<file path="config.mk">
export PLATFORM = ihp-sg13g2
export DESIGN_NAME = modulo_seq_ctrl
export DESIGN_NICKNAME = d
export VERILOG_FILES = /design/src/rtl/modulo_seq_ctrl.sv
export SDC_FILE = /design/constraint.sdc
export NUM_CORES = 1
export LEC_CHECK = 0
export BUFFER_PORTS_ARGS = -buffer_cell sg13g2_buf_2
export CAP_MARGIN = 40
export CORE_AREA = 24 24 87 90
export CTS_CLUSTER_SIZE = 5
export DETAILED_ROUTE_END_ITERATION = 8
export DIE_AREA = 0 0 111 114
export GPL_TIMING_DRIVEN = 0
export PLACE_DENSITY = 0.78
export SKIP_LAST_GASP = 1
export SLEW_MARGIN = 40
export SYNTH_ARGS = -nofsm -noshare
export SYNTH_HDL_FRONTEND = slang
export SYNTH_SLANG_ARGS = --single-unit
export TNS_END_PERCENT = 100
</file>
<file path="constraint.sdc">
create_clock -name clk -period 1.7 [get_ports clk]
set_input_delay 0.085 -clock clk [delete_from_list [all_inputs] [get_ports clk]]
set_output_delay 0.085 -clock clk [all_outputs]
set_load 0.02 [all_outputs]
</file>
<file path="src/rtl/modulo_seq_ctrl.sv">
// Run-control sequencer for a modulo-N counter: clears it, gates its ce,
// counts wrap-arounds and ends one-shot runs after a programmed period count.
module modulo_seq_ctrl #(
  parameter int N     = 10,
  parameter int WIDTH = $clog2(N),
  parameter int REPW  = 8
) (
  input  logic             clk,
  input  logic             rst,
  input  logic             start,
  input  logic             stop,
  input  logic             pause,
  input  logic             mode,
  input  logic [REPW-1:0]  reps,
  input  logic [WIDTH-1:0] cnt_in,
  output logic             ce,
  output logic             cnt_clr,
  output logic             busy,
  output logic             tick,
  output logic             done,
  output logic [REPW-1:0]  wrap_cnt
);

  typedef enum logic [1:0] {IDLE, CLEAR, RUN, DONE} state_t;

  state_t          state_reg, state_next;
  logic [REPW-1:0] wrap_cnt_reg;
  logic [REPW-1:0] reps_reg;
  logic            mode_reg;
  logic            tick_reg;

  logic wrap_evt;
  logic last_wrap;
  logic launch;

  // A stop in the same cycle suppresses the wrap so wrap_cnt and tick hold.
  assign wrap_evt  = (state_reg == RUN) && !pause && !stop &&
                     (cnt_in == WIDTH'(N - 1));
  // reps of zero wraps to all-ones here, giving a full 2^REPW periods.
  assign last_wrap = (wrap_cnt_reg == reps_reg - REPW'(1));
  assign launch    = start && ((state_reg == IDLE) || (state_reg == DONE));

  always_comb begin
    state_next = state_reg;
    ce         = 1'b0;
    cnt_clr    = 1'b0;
    busy       = 1'b0;
    done       = 1'b0;
    case (state_reg)
      IDLE: begin
        if (start) state_next = CLEAR;
      end
      CLEAR: begin
        cnt_clr    = 1'b1;
        busy       = 1'b1;
        state_next = stop ? IDLE : RUN;
      end
      RUN: begin
        busy = 1'b1;
        ce   = !pause;
        if (stop)
          state_next = IDLE;
        else if (wrap_evt && !mode_reg && last_wrap)
          state_next = DONE;
      end
      DONE: begin
        done       = 1'b1;
        state_next = start ? CLEAR : IDLE;
      end
      default: state_next = IDLE;
    endcase
  end

  always_ff @(posedge clk or posedge rst) begin
    if (rst) begin
      state_reg    <= IDLE;
      wrap_cnt_reg <= '0;
      reps_reg     <= '0;
      mode_reg     <= 1'b0;
      tick_reg     <= 1'b0;
    end else begin
      state_reg <= state_next;
      tick_reg  <= wrap_evt;
      if (launch) begin
        reps_reg     <= reps;
        mode_reg     <= mode;
        wrap_cnt_reg <= '0;
      end else if (wrap_evt) begin
        wrap_cnt_reg <= wrap_cnt_reg + REPW'(1);
      end
    end
  end

  assign tick     = tick_reg;
  assign wrap_cnt = wrap_cnt_reg;

endmodule

</file>
==> Word-level counts from Yosys, hierarchy flattened <==
Index checks and enable logic that the tools add are counted.
Widths: inputs -> output; s select.
{ "word_totals": {"register_bits": 20, "out_inout_bits": 13} }
{ "classes": {"addsub": 2, "eq_ne": 7, "mux": 12, "n_reduce_logical": 14} }
{ "ops": {"columns": ["cell", "count"], "rows": [
  ["$mux 8", 2],
  ["$add 8x1->8 const B", 1],
  ["$eq 8x8->1", 1],
  ["$mux 2", 4],
  ["$pmux 2 s4", 1],
  ["$sub 8x1->8 const B", 1],
  ["$logic_and 1x1->1", 6],
  ["$mux 1", 5],
  ["$eq 2x2->1 const B", 2],
  ["$eq 4x4->1 const B", 1],
  ["$logic_not 1->1", 3],
  ["$ne 3x2->1 const B", 1],
  ["$eq 2x1->1 const B", 1],
  ["$logic_not 2->1", 1],
  ["$ne 2x2->1 const B", 1],
  ["$reduce_and 2->1", 1],
  ["$reduce_bool 2->1", 1],
  ["$reduce_or 2->1", 1],
  ["$logic_or 1x1->1", 1]
]} }

==> Logic depth before layout (Yosys ltp) <==
Gate-level depths: netlist (run 1).
{ "depth": {"depth_word": 9, "depth_mapped": 7} }

==> Worst setup path after synthesis (run 1) <==
Ideal clock, no wire load.
{ "synth_path": {"path_kind": "reg2reg", "from": "register state_reg[0]", "to": "register wrap_cnt_reg[4] (netlist: wrap_cnt[4])", "setup_time_ns": 0.120, "arrival_time_ns": 0.883, "path_slack_ns": 0.697, "stages_incl_launch_ff": 8, "cell_sequence": "dfrbpq_1 nand2b_2 or4_1 buf_4 inv_4 nand4_1 xor2_1 nor2_2"} }
{ "synth_via": {"elab_chain_cells": 5, "elab_cells_between_ends": 10, "classes_between": "eq/ne: 2; mux: 1; reduce/logical: 7"} }
{ "synth_lines": {"columns": ["element", "line_no", "source"], "rows": [
  ["from (decl)", "26", "state_t state_reg, state_next;"],
  ["from (signal assigned)", "82", "state_reg <= state_next;"],
  ["$eq 2x2->1", "37", "assign wrap_evt = (state_reg == RUN) && !pause && !stop &&"],
  ["$logic_and 1x1->1 (3 in series)", "37", null],
  ["via wrap_evt", "32", "logic wrap_evt;"],
  ["$reduce_bool 2->1 (no source line)", null, null],
  ["to (signal assigned)", "89", "wrap_cnt_reg <= wrap_cnt_reg + REPW'(1);"],
  ["to (decl)", "27", "logic [REPW-1:0] wrap_cnt_reg;"]
]} }
The timed path passes the listed nets, and every way through them passes these cells.
A chain may end at the register's enable or synchronous reset.

==> Worst setup path after layout (run 1) <==
{ "layout_path": {"from": "register state_reg[0]", "to": "register mode_reg"} }
{ "layout_via": {"elab_chain_cells": 3, "elab_cells_between_ends": 4, "classes_between": "eq/ne: 1; reduce/logical: 3"} }
{ "layout_lines": {"columns": ["element", "line_no", "source"], "rows": [
  ["$eq 2x2->1 / $logic_not 2->1 (equally long branches)", "41", "assign launch = start && ((state_reg == IDLE) || (state_reg == DONE));"],
  ["$logic_or 1x1->1 *", "41", null],
  ["$logic_and 1x1->1 *", "41", null],
  ["to (signal assigned)", "86", "mode_reg <= mode;"],
  ["to (decl)", "29", "logic mode_reg;"]
]} }
Mark *: on every way between the ends. The rest lies on a longest branch, timed or not.

==> run_results.csv, run 1 <==
group,metric,value,unit
clocking,cts_buffer_depth,2,
clocking,clk_pin_slew,60,ps
cells_and_area,drive_above_1_share,30.5,%
clocking,cts_tree,"built",
critical_path,worst-setup-path-type,"reg -> reg",
global_routing,busiest_layer,"Metal2",
power_and_ir_drop,peakVddDrop,0.00295,V
logic_synthesis,yosys.cell_types.count,26,
die,start_util,51.0,%
logic_synthesis,synthCells,102,
global_routing,antenna_found_initial,0,
route,route.metal4.wl,17,um
critical_path,worstPathRequired,1780,ps
timing,worst_pin_slew,308,ps
cells_and_area,fin_cells,141,
critical_path,endpoint,"mode_reg$_DFFE_PP0P_",
power_and_ir_drop,power.total,1.09,mW
hold_path,hp-start,"stop",
global_routing,grt.metal4_usage,0,%
die,rows,16,
critical_path,arrival,1300,ps
place,place_inst,136,
critical_path,crit_fanout,8,
power_and_ir_drop,power.density,475,nW/um^2
timing,fanout_violations,0,
timing,finalWorstSetupSlack,472,ps
timing,finalSetupViolCount,0,
global_routing,grt_remaining_overflow,0,
place,pre_cts_slack,493,ps
die,die_area,12700,sq um
logic_synthesis,avgSynthCellArea,19.0,sq um
timing,min_period,1230,ps
logic_synthesis,yosysSeqAreaShare,50.5,%
cells_and_area,n_fill_cell,211,
place,hpwl,2.95,mm
clocking,clk_latency,200,ps
die,taps,0,
route,metal2_length,1.92,mm
clocking,cts_sinks,20,
clocking,ctsResizeCount,0,
logic_synthesis,synthesis.area,1940,sq um
cells_and_area,nets,161,
die,dieWidth,111,um
timing,drv_slew,0,
cells_and_area,fin_util,60.1,%
critical_path,rrSetupSlack,470,ps
global_routing,grt_pass1_vias,888,
clocking,cts_setup_buffers,0,
clocking,cts.htree.levels,2,
die,coreArea,3800,sq um
run_status,run_status,"completed",
die,ios,31,
job,max_cap_viol_count,0,
global_routing,grt_pass1_wl,5.72,mm
route,drc_errors,0,
cells_and_area,diodes,0,
route,wl,3.61,mm
power_and_ir_drop,leakage,105,nW
timing,rsz0062_at_grt,"false",
timing,fmax,0.814,GHz
timing,hold_viol,0,
critical_path,reg2reg_depth,6,
route,wl_per_cell,25.6,um
route,first_pass_iters,4,
critical_path,r2r_start,"state_reg[0]$_DFFE_PP0P_",
route,postRouteAntennaNets,0,
critical_path,r2r_end,"mode_reg$_DFFE_PP0P_",
route,metal3_length,1.67,mm
timing,slew_headroom,87.7,%
hold_path,hp-class,"in -> reg",
global_routing,grt.total_usage,4.31,%
critical_path,startpoint,"state_reg[0]$_DFFE_PP0P_",
logic_synthesis,synth_seq_cells,20,
global_routing,use_metal3,6.91,%
route,drtIter0Drc,59,
logic_synthesis,syn-num-nets,120,
clocking,numCtsBuffers,5,
timing,fin_crit_sh,72.2,%
logic_synthesis,synth-warning-count,1,
place,io_buffer_count,30,
timing,skew,8.18,ps
place,gp_congestion,0.547,
clocking,cts_hold_buf,0,
global_routing,grt_max_degree,9,
route,vias,804,
critical_path,worst_setup_path_start_kind,"register",
global_routing,use_metal2,10.8,%
clocking,cts-root-buf,"buf_2",
timing,setup_tns,0,ps
critical_path,cp-end-kind,"register",
cells_and_area,area_delta_synth_final,17.9,%
route,vias_per_cell,5.70,
die,die_h,114,um
-- per-layer routing --
| metal | share of wire, % | vias up |
|---|---|---|
| Metal4 | 0.47 | 0 |
| Metal5 | 0 | - |
| Metal1 | - | 439 |
| Metal3 | 46 | 6 |
| Metal2 | 53 | 359 |
-- area by class of cell --
type	count	area, sq um	share of cell area, %
Clock buffer	5	45.4	1.98
Inverter	4	27.2	1.19
Buffer	2	23.6	1.03
Sequential cell	20	980	42.9
Timing Repair Buffer	34	301	13.2
Multi-Input combinational cell	76	909	39.8
-- cell usage after synthesis --
cell | count | area (sq um)
a21oi_1 | 1 | 9.07
and2_1 | 3 | 27.2
buf_2 | 1 | 9.07
buf_4 | 1 | 14.5
dfrbpq_1 | 20 | 980
inv_1 | 3 | 16.3
inv_4 | 1 | 10.9
mux2_1 | 11 | 200
nand2_1 | 5 | 36.3
nand2_2 | 1 | 10.9
nand2b_1 | 1 | 9.07
nand2b_2 | 1 | 14.5
nand3_1 | 3 | 27.2
nand3b_1 | 2 | 25.4
nand4_1 | 3 | 32.7
nor2_1 | 12 | 87.1
nor2_2 | 1 | 10.9
nor2b_1 | 5 | 45.4
nor3_1 | 4 | 36.3
nor4_1 | 1 | 10.9
nor4_2 | 2 | 43.5
o21ai_1 | 1 | 9.07
or3_1 | 1 | 12.7
or4_1 | 1 | 14.5
xnor2_1 | 11 | 160
xor2_1 | 6 | 87.1
-- critical path, cell delays in order, from the launching register on --
cell and delay (ps):
dfrbpq_1 200, nand2b_2 100, nor2b_1 190, and2_1 130, buf_2 80, buf_1 190
mux2_1 210
-- power by group --
part | switching, mW | internal [mW]
Sequential | 0.0362 | 0.709
Combinational | 0.0775 | 0.107
Clock | 0.0971 | 0.0585
-- how the worst min path moves through the flow --
stage	end	slack (ps)	cells after the start
6_report	state_reg[1]$_DFFE_PP0P_	30	2
5_1_grt	state_reg[1]$_DFFE_PP0P_	10	2
4_1_cts	state_reg[1]$_DFFE_PP0P_	30	2
3_5_place_dp	state_reg[1]$_DFFE_PP0P_	240	2
3_3_place_gp	state_reg[1]$_DFFE_PP0P_	240	2
2_1_floorplan	state_reg[1]$_DFFE_PP0P_	140	1
-- cells by family (layout without fill, tap and decap cells) --
group	Yosys count	after routing	synth area share, %
simple gates	46	46	22.9
flops	20	20	50.5
xor+xnor	17	17	12.7
mux	11	11	10.3
buf+inv	6	45	2.62
compound gates	2	2	0.935
-- metrics by stage --
stage / hold slack [ps] / area (sq um)
after floorplan: 141 / 1940
after detailed placement: 237 / 2240
after CTS: 29.1 / 2290
after global routing: 11.1 / 2290
final: 30.3 / 2290
after global placement: 238 / 2210
-- placed cells by master, fill, tap and decap left out --
master	count
nor4_2	2
a21oi_1	1
nand2_1	5
or3_1	1
inv_1	3
dfrbpq_1	20
nand4_1	3
mux2_1	11
nand2_2	1
xor2_1	6
buf_2	36
inv_4	1
nand2b_1	1
nor2_1	12
xnor2_1	11
buf_1	4
nor3_1	4
nor4_1	1
nand3_1	3
o21ai_1	1
nor2_2	1
buf_4	1
nand3b_1	2
or4_1	1
and2_1	3
nand2b_2	1
nor2b_1	5
Power figures use the tool's default switching activity.
==> inputs of run 2 (changes only) <==
--- a/config.mk
+++ b/config.mk
@@ -7,10 +7,10 @@
 export LEC_CHECK = 0
 export BUFFER_PORTS_ARGS = -buffer_cell sg13g2_buf_2
 export CAP_MARGIN = 40
-export CORE_AREA = 24 24 87 90
+export CORE_MARGIN = 24
+export CORE_UTILIZATION = 47
 export CTS_CLUSTER_SIZE = 5
 export DETAILED_ROUTE_END_ITERATION = 8
-export DIE_AREA = 0 0 111 114
 export GPL_TIMING_DRIVEN = 0
 export PLACE_DENSITY = 0.78
 export SKIP_LAST_GASP = 1
==> constraint.sdc (replaced) <==
create_clock -name clk -period 1.1 [get_ports clk]
set_input_delay 0.055 -clock clk [delete_from_list [all_inputs] [get_ports clk]]
set_output_delay 0.055 -clock clk [all_outputs]
set_load 0.02 [all_outputs]
==> run_results.csv, run 2 (synthesized netlist as in run 1, its figures left out) <==
group,metric,value,unit
hold_path,hp-start,"mode",
route,wl,3.68,mm
hold_path,hp-class,"in -> reg",
clocking,cts_buffer_depth,2,
cells_and_area,diodes,0,
clocking,cts_sinks,20,
place,gp_congestion,0.563,
timing,finalSetupViolCount,0,
timing,min_period,1090,ps
critical_path,r2r_end,"wrap_cnt[7]$_DFFE_PP0P_",
timing,worst_pin_slew,221,ps
die,die_area,12600,sq um
cells_and_area,stdcell_area,2380,sq um
timing,fin_hold_ws,49.9,ps
power_and_ir_drop,peakVddDrop,0.00523,V
critical_path,crit_fanout,4,
global_routing,grt_pass1_vias,844,
route,postRouteAntennaNets,0,
critical_path,r2r_start,"state_reg[0]$_DFFE_PP0P_",
cells_and_area,drive_above_1_share,31.8,%
critical_path,worst-setup-path-type,"reg -> reg",
die,dieWidth,112,um
critical_path,worst_setup_path_start_kind,"register",
cells_and_area,nets,168,
clocking,numCtsBuffers,5,
place,hpwl,2.94,mm
route,wl_per_cell,24.9,um
timing,hold_viol,0,
job,max_cap_viol_count,0,
die,rows,16,
cells_and_area,area_delta_synth_final,22.9,%
timing,rsz0062_at_grt,"true",
timing,skew,2.40,ps
hold_path,whs_path_depth,2,
critical_path,rrSetupSlack,10,ps
timing,fanout_violations,0,
clocking,clk_latency,190,ps
die,coreArea,3860,sq um
timing,setup_tns,0,ps
critical_path,cp-end-kind,"register",
global_routing,grt_remaining_overflow,0,
cells_and_area,final_cell_mix,"buf_2 (36), dfrbpq_1 (20), nor2_1 (12)",
die,ios,31,
global_routing,grt_max_degree,9,
route,drc_errors,0,
power_and_ir_drop,power.density,712,nW/um^2
die,taps,0,
run_status,run_status,"completed",
critical_path,arrival,1170,ps
power_and_ir_drop,leakage,103,nW
route,vias,812,
route,first_pass_iters,4,
clocking,cts.htree.levels,2,
route,drtIter0Drc,49,
cells_and_area,mostFrequentLayoutCell,"buf_2",
critical_path,reg2reg_depth,7,
critical_path,worstPathRequired,1180,ps
die,start_util,50.2,%
global_routing,grt.total_usage,4.28,%
timing,slew_headroom,91.2,%
clocking,clk_pin_slew,60,ps
timing,fmax,0.920,GHz
route,vias_per_cell,5.49,
global_routing,grt_pass1_wl,5.68,mm
global_routing,antenna_found_initial,0,
timing,drv_slew,0,
clocking,cts_tree,"built",
die,die_h,112,um
place,place_area,2240,sq um
timing,fin_crit_sh,98.8,%
place,io_buffer_count,30,
clocking,cts-root-buf,"buf_2",
hold_path,hold_end,"mode_reg$_DFFE_PP0P_",
run 2: cell type report:
| type | instances | area (sq um) |
|---|---|---|
| timing repair buffer | 41 | 376 |
| buffer | 2 | 32.7 |
| fill | 216 | 1480 |
| sequential | 20 | 980 |
| multi-input combinational | 76 | 924 |
| clock buffer | 5 | 45.4 |
| inverter | 4 | 27.2 |
run 2: per-layer routing:
metal   vias to the layer above  GRT usage, %  wire, um
Metal5                        -             0         0
Metal4                        0             0        52
Metal3                        6          6.47      1640
Metal2                      352          11.3      1990
Metal1                      454             -         -
run 2: stage by stage:
step                setup slack (ps)  power, mW  cells  utilization, %
floorplan                       96.9       1.37    102               -
global placement                35.3       1.44    132            57.3
detailed placement             -90.9       1.45    136            58.0
CTS                             6.15       1.69    142            59.8
global route                   -58.3       1.78    148            61.7
finish                          12.7       1.70    148            61.7
run 2: how the worst max path moves through the flow:
stage	depth (start not counted)	endpoint	slack, ps	start
after global placement	6	state_reg[0]$_DFFE_PP0P_	40	state_reg[0]$_DFFE_PP0P_
final	7	wrap_cnt[7]$_DFFE_PP0P_	10	state_reg[0]$_DFFE_PP0P_
after detailed placement	6	reps_reg[7]$_DFFE_PP0P_	-90	state_reg[0]$_DFFE_PP0P_
after CTS	6	state_reg[0]$_DFFE_PP0P_	6	state_reg[0]$_DFFE_PP0P_
after floorplan	7	wrap_cnt[4]$_DFFE_PP0P_	100	state_reg[0]$_DFFE_PP0P_
after global routing	6	state_reg[0]$_DFFE_PP0P_	-60	state_reg[0]$_DFFE_PP0P_
run 2: critical path, cell delays in order, from the launching register on:
cell and delay (ps):
dfrbpq_1 180, nand2b_2 120, or4_1 200, buf_8 100, buf_4 80, nor4_2 140, xnor2_1 120, nor2_1 40
run 2: where the power goes:
| group | internal [mW] | total (mW) | switching, mW |
|---|---|---|---|
| clock network | 0.0903 | 0.233 | 0.143 |
| logic | 0.182 | 0.307 | 0.125 |
| registers | 1.10 | 1.16 | 0.0621 |
run 2: timing repair:
action | CTS | global route
setup buffers | 1 | 5
endpoints found under the hold margin | 0 | 1
pin swaps | 3 | 2
endpoints found under the setup margin | 3 | 5
gates resized for setup | 3 | 2
hold buffers | 0 | 1
==> inputs of run 3 (changes only) <==
--- a/config.mk
+++ b/config.mk
@@ -12,7 +12,7 @@
 export CTS_CLUSTER_SIZE = 5
 export DETAILED_ROUTE_END_ITERATION = 8
 export GPL_TIMING_DRIVEN = 0
-export PLACE_DENSITY = 0.78
+export PLACE_DENSITY = 0.76
 export SKIP_LAST_GASP = 1
 export SLEW_MARGIN = 40
 export SYNTH_ARGS = -nofsm -noshare
==> run_results.csv, run 3 (synthesized netlist as in run 1, its figures left out) <==
group,metric,value,unit
die,die_area,12600,sq um
critical_path,arrival,1150,ps
die,rows,16,
clocking,cts-root-buf,"buf_2",
critical_path,crit_fanout,6,
global_routing,grt_pass1_vias,876,
timing,fin_hold_ws,43.0,ps
place,gp_congestion,0.550,
die,taps,0,
global_routing,grt_remaining_overflow,0,
run_status,run_status,"completed",
place,io_buffer_count,30,
route,vias,809,
critical_path,worst-setup-path-type,"reg -> reg",
clocking,clk_pin_slew,60,ps
die,start_util,50.2,%
timing,skew,5.27,ps
global_routing,grt_max_degree,9,
timing,slew_headroom,90.5,%
global_routing,antenna_found_initial,0,
timing,fanout_violations,0,
place,hpwl,3.03,mm
die,coreArea,3860,sq um
route,vias_per_cell,5.54,
cells_and_area,nets,166,
timing,fin_crit_sh,97.2,%
cells_and_area,area_delta_synth_final,21.9,%
timing,drv_slew,0,
die,dieWidth,112,um
critical_path,worst_setup_path_start_kind,"register",
route,route.metal4.wl,32,um
timing,worst_pin_slew,238,ps
die,ios,31,
route,drtIter0Drc,46,
cells_and_area,fin_cells,146,
global_routing,grt.total_usage,4.33,%
timing,finalWorstSetupSlack,30.9,ps
power_and_ir_drop,power.density,723,nW/um^2
clocking,cts_sinks,20,
cells_and_area,fin_util,61.2,%
hold_path,hp-class,"in -> reg",
timing,rsz0062_at_grt,"true",
global_routing,grt_pass1_wl,5.72,mm
route,metal2_length,2.04,mm
critical_path,reg2reg_depth,7,
job,max_cap_viol_count,0,
route,wl_per_cell,26.0,um
timing,hold_viol,0,
clocking,cts_buffer_depth,2,
critical_path,worstPathRequired,1180,ps
route,metal3_length,1.72,mm
clocking,cts.htree.levels,2,
cells_and_area,diodes,0,
die,die_h,112,um
power_and_ir_drop,leakage,106,nW
hold_path,whs_path_depth,2,
power_and_ir_drop,peakVddDrop,0.00403,V
power_and_ir_drop,power.total,1.71,mW
cells_and_area,final_cell_mix,"buf_2 (36), dfrbpq_1 (19), nor2_1 (12)",
route,first_pass_iters,4,
timing,finalSetupViolCount,0,
route,drc_errors,0,
cells_and_area,drive_above_1_share,32.2,%
cells_and_area,mostFrequentLayoutCell,"buf_2",
clocking,clk_latency,200,ps
place,pre_cts_slack,-108,ps
cells_and_area,regArea,982,sq um
clocking,cts_tree,"built",
cells_and_area,n_fill_cell,206,
critical_path,cp-end-kind,"register",
route,wl,3.80,mm
critical_path,rrSetupSlack,30,ps
route,postRouteAntennaNets,0,
clocking,numCtsBuffers,5,
place,place_inst,136,
cells_and_area,multi_input_area,924,sq um
timing,fmax,0.935,GHz
timing,min_period,1070,ps
-- run 3: cell types whose count changed in the layout (fill, tap and decap cells not counted) --
cell / before / now
buf_1: 8 / 7
dfrbpq_2: 0 / 1
dfrbpq_1: 20 / 19
buf_4: 2 / 1
-- run 3: cell type report --
cell class                 instances  area share [%]
buffer                             2            1.38
clock buffer                       5            1.92
inverter                           4            1.15
multi-input combinational         76            39.1
sequential                        20            41.5
timing repair buffer              39            15.0
-- run 3: path summary, 6_finish.rpt --
check / startpoint / to
max reg2reg: state_reg[0]$_DFFE_PP0P_ / wrap_cnt[4]$_DFFE_PP0P_
max: state_reg[0]$_DFFE_PP0P_ / wrap_cnt[4]$_DFFE_PP0P_
min: reps[1] / reps_reg[1]$_DFFE_PP0P_
max in group asynchronous: rst / reps_reg[3]$_DFFE_PP0P_
min reg2reg: reps_reg[6]$_DFFE_PP0P_ / reps_reg[6]$_DFFE_PP0P_
min in group asynchronous: rst / wrap_cnt[7]$_DFFE_PP0P_
-- run 3: metal layers --
layer / track usage (%) / share of wire [%] / up-vias
Metal5: 0 / 0 / -
Metal4: 0.0763 / 0.84 / 0
Metal3: 6.70 / 45 / 8
Metal2: 11.1 / 54 / 351
Metal1: - / - / 450
-- run 3: what timing repair did --
item                                    4_1_cts  5_1_grt
setup buffers                                 0        4
hold endpoints to repair                      1        0
hold buffers                                  1        0
resized for setup                             4        2
pin swaps                                     1        0
endpoints found under the setup margin        7        4
gates cloned                                  0        0
-- run 3: metrics by stage --
step,setup TNS [ps],cell area [sq um]
after global placement,0,2210
after CTS,0,2320
after detailed placement,-213,2240
after global routing,-51.2,2360
final,0,2360
after floorplan,0,1940
-- run 3: critical path, cell delays in order, from the launching register on --
cell and delay [ps]:
dfrbpq_2 200, nand2b_2 110, or4_1 190, buf_8 100
inv_4 30, nand4_1 130, xor2_1 140, nor2_2 50
-- run 3: where the power goes --
part | internal [mW] | switching, mW
Combinational | 0.181 | 0.128
Clock | 0.0903 | 0.148
Sequential | 1.10 | 0.0651
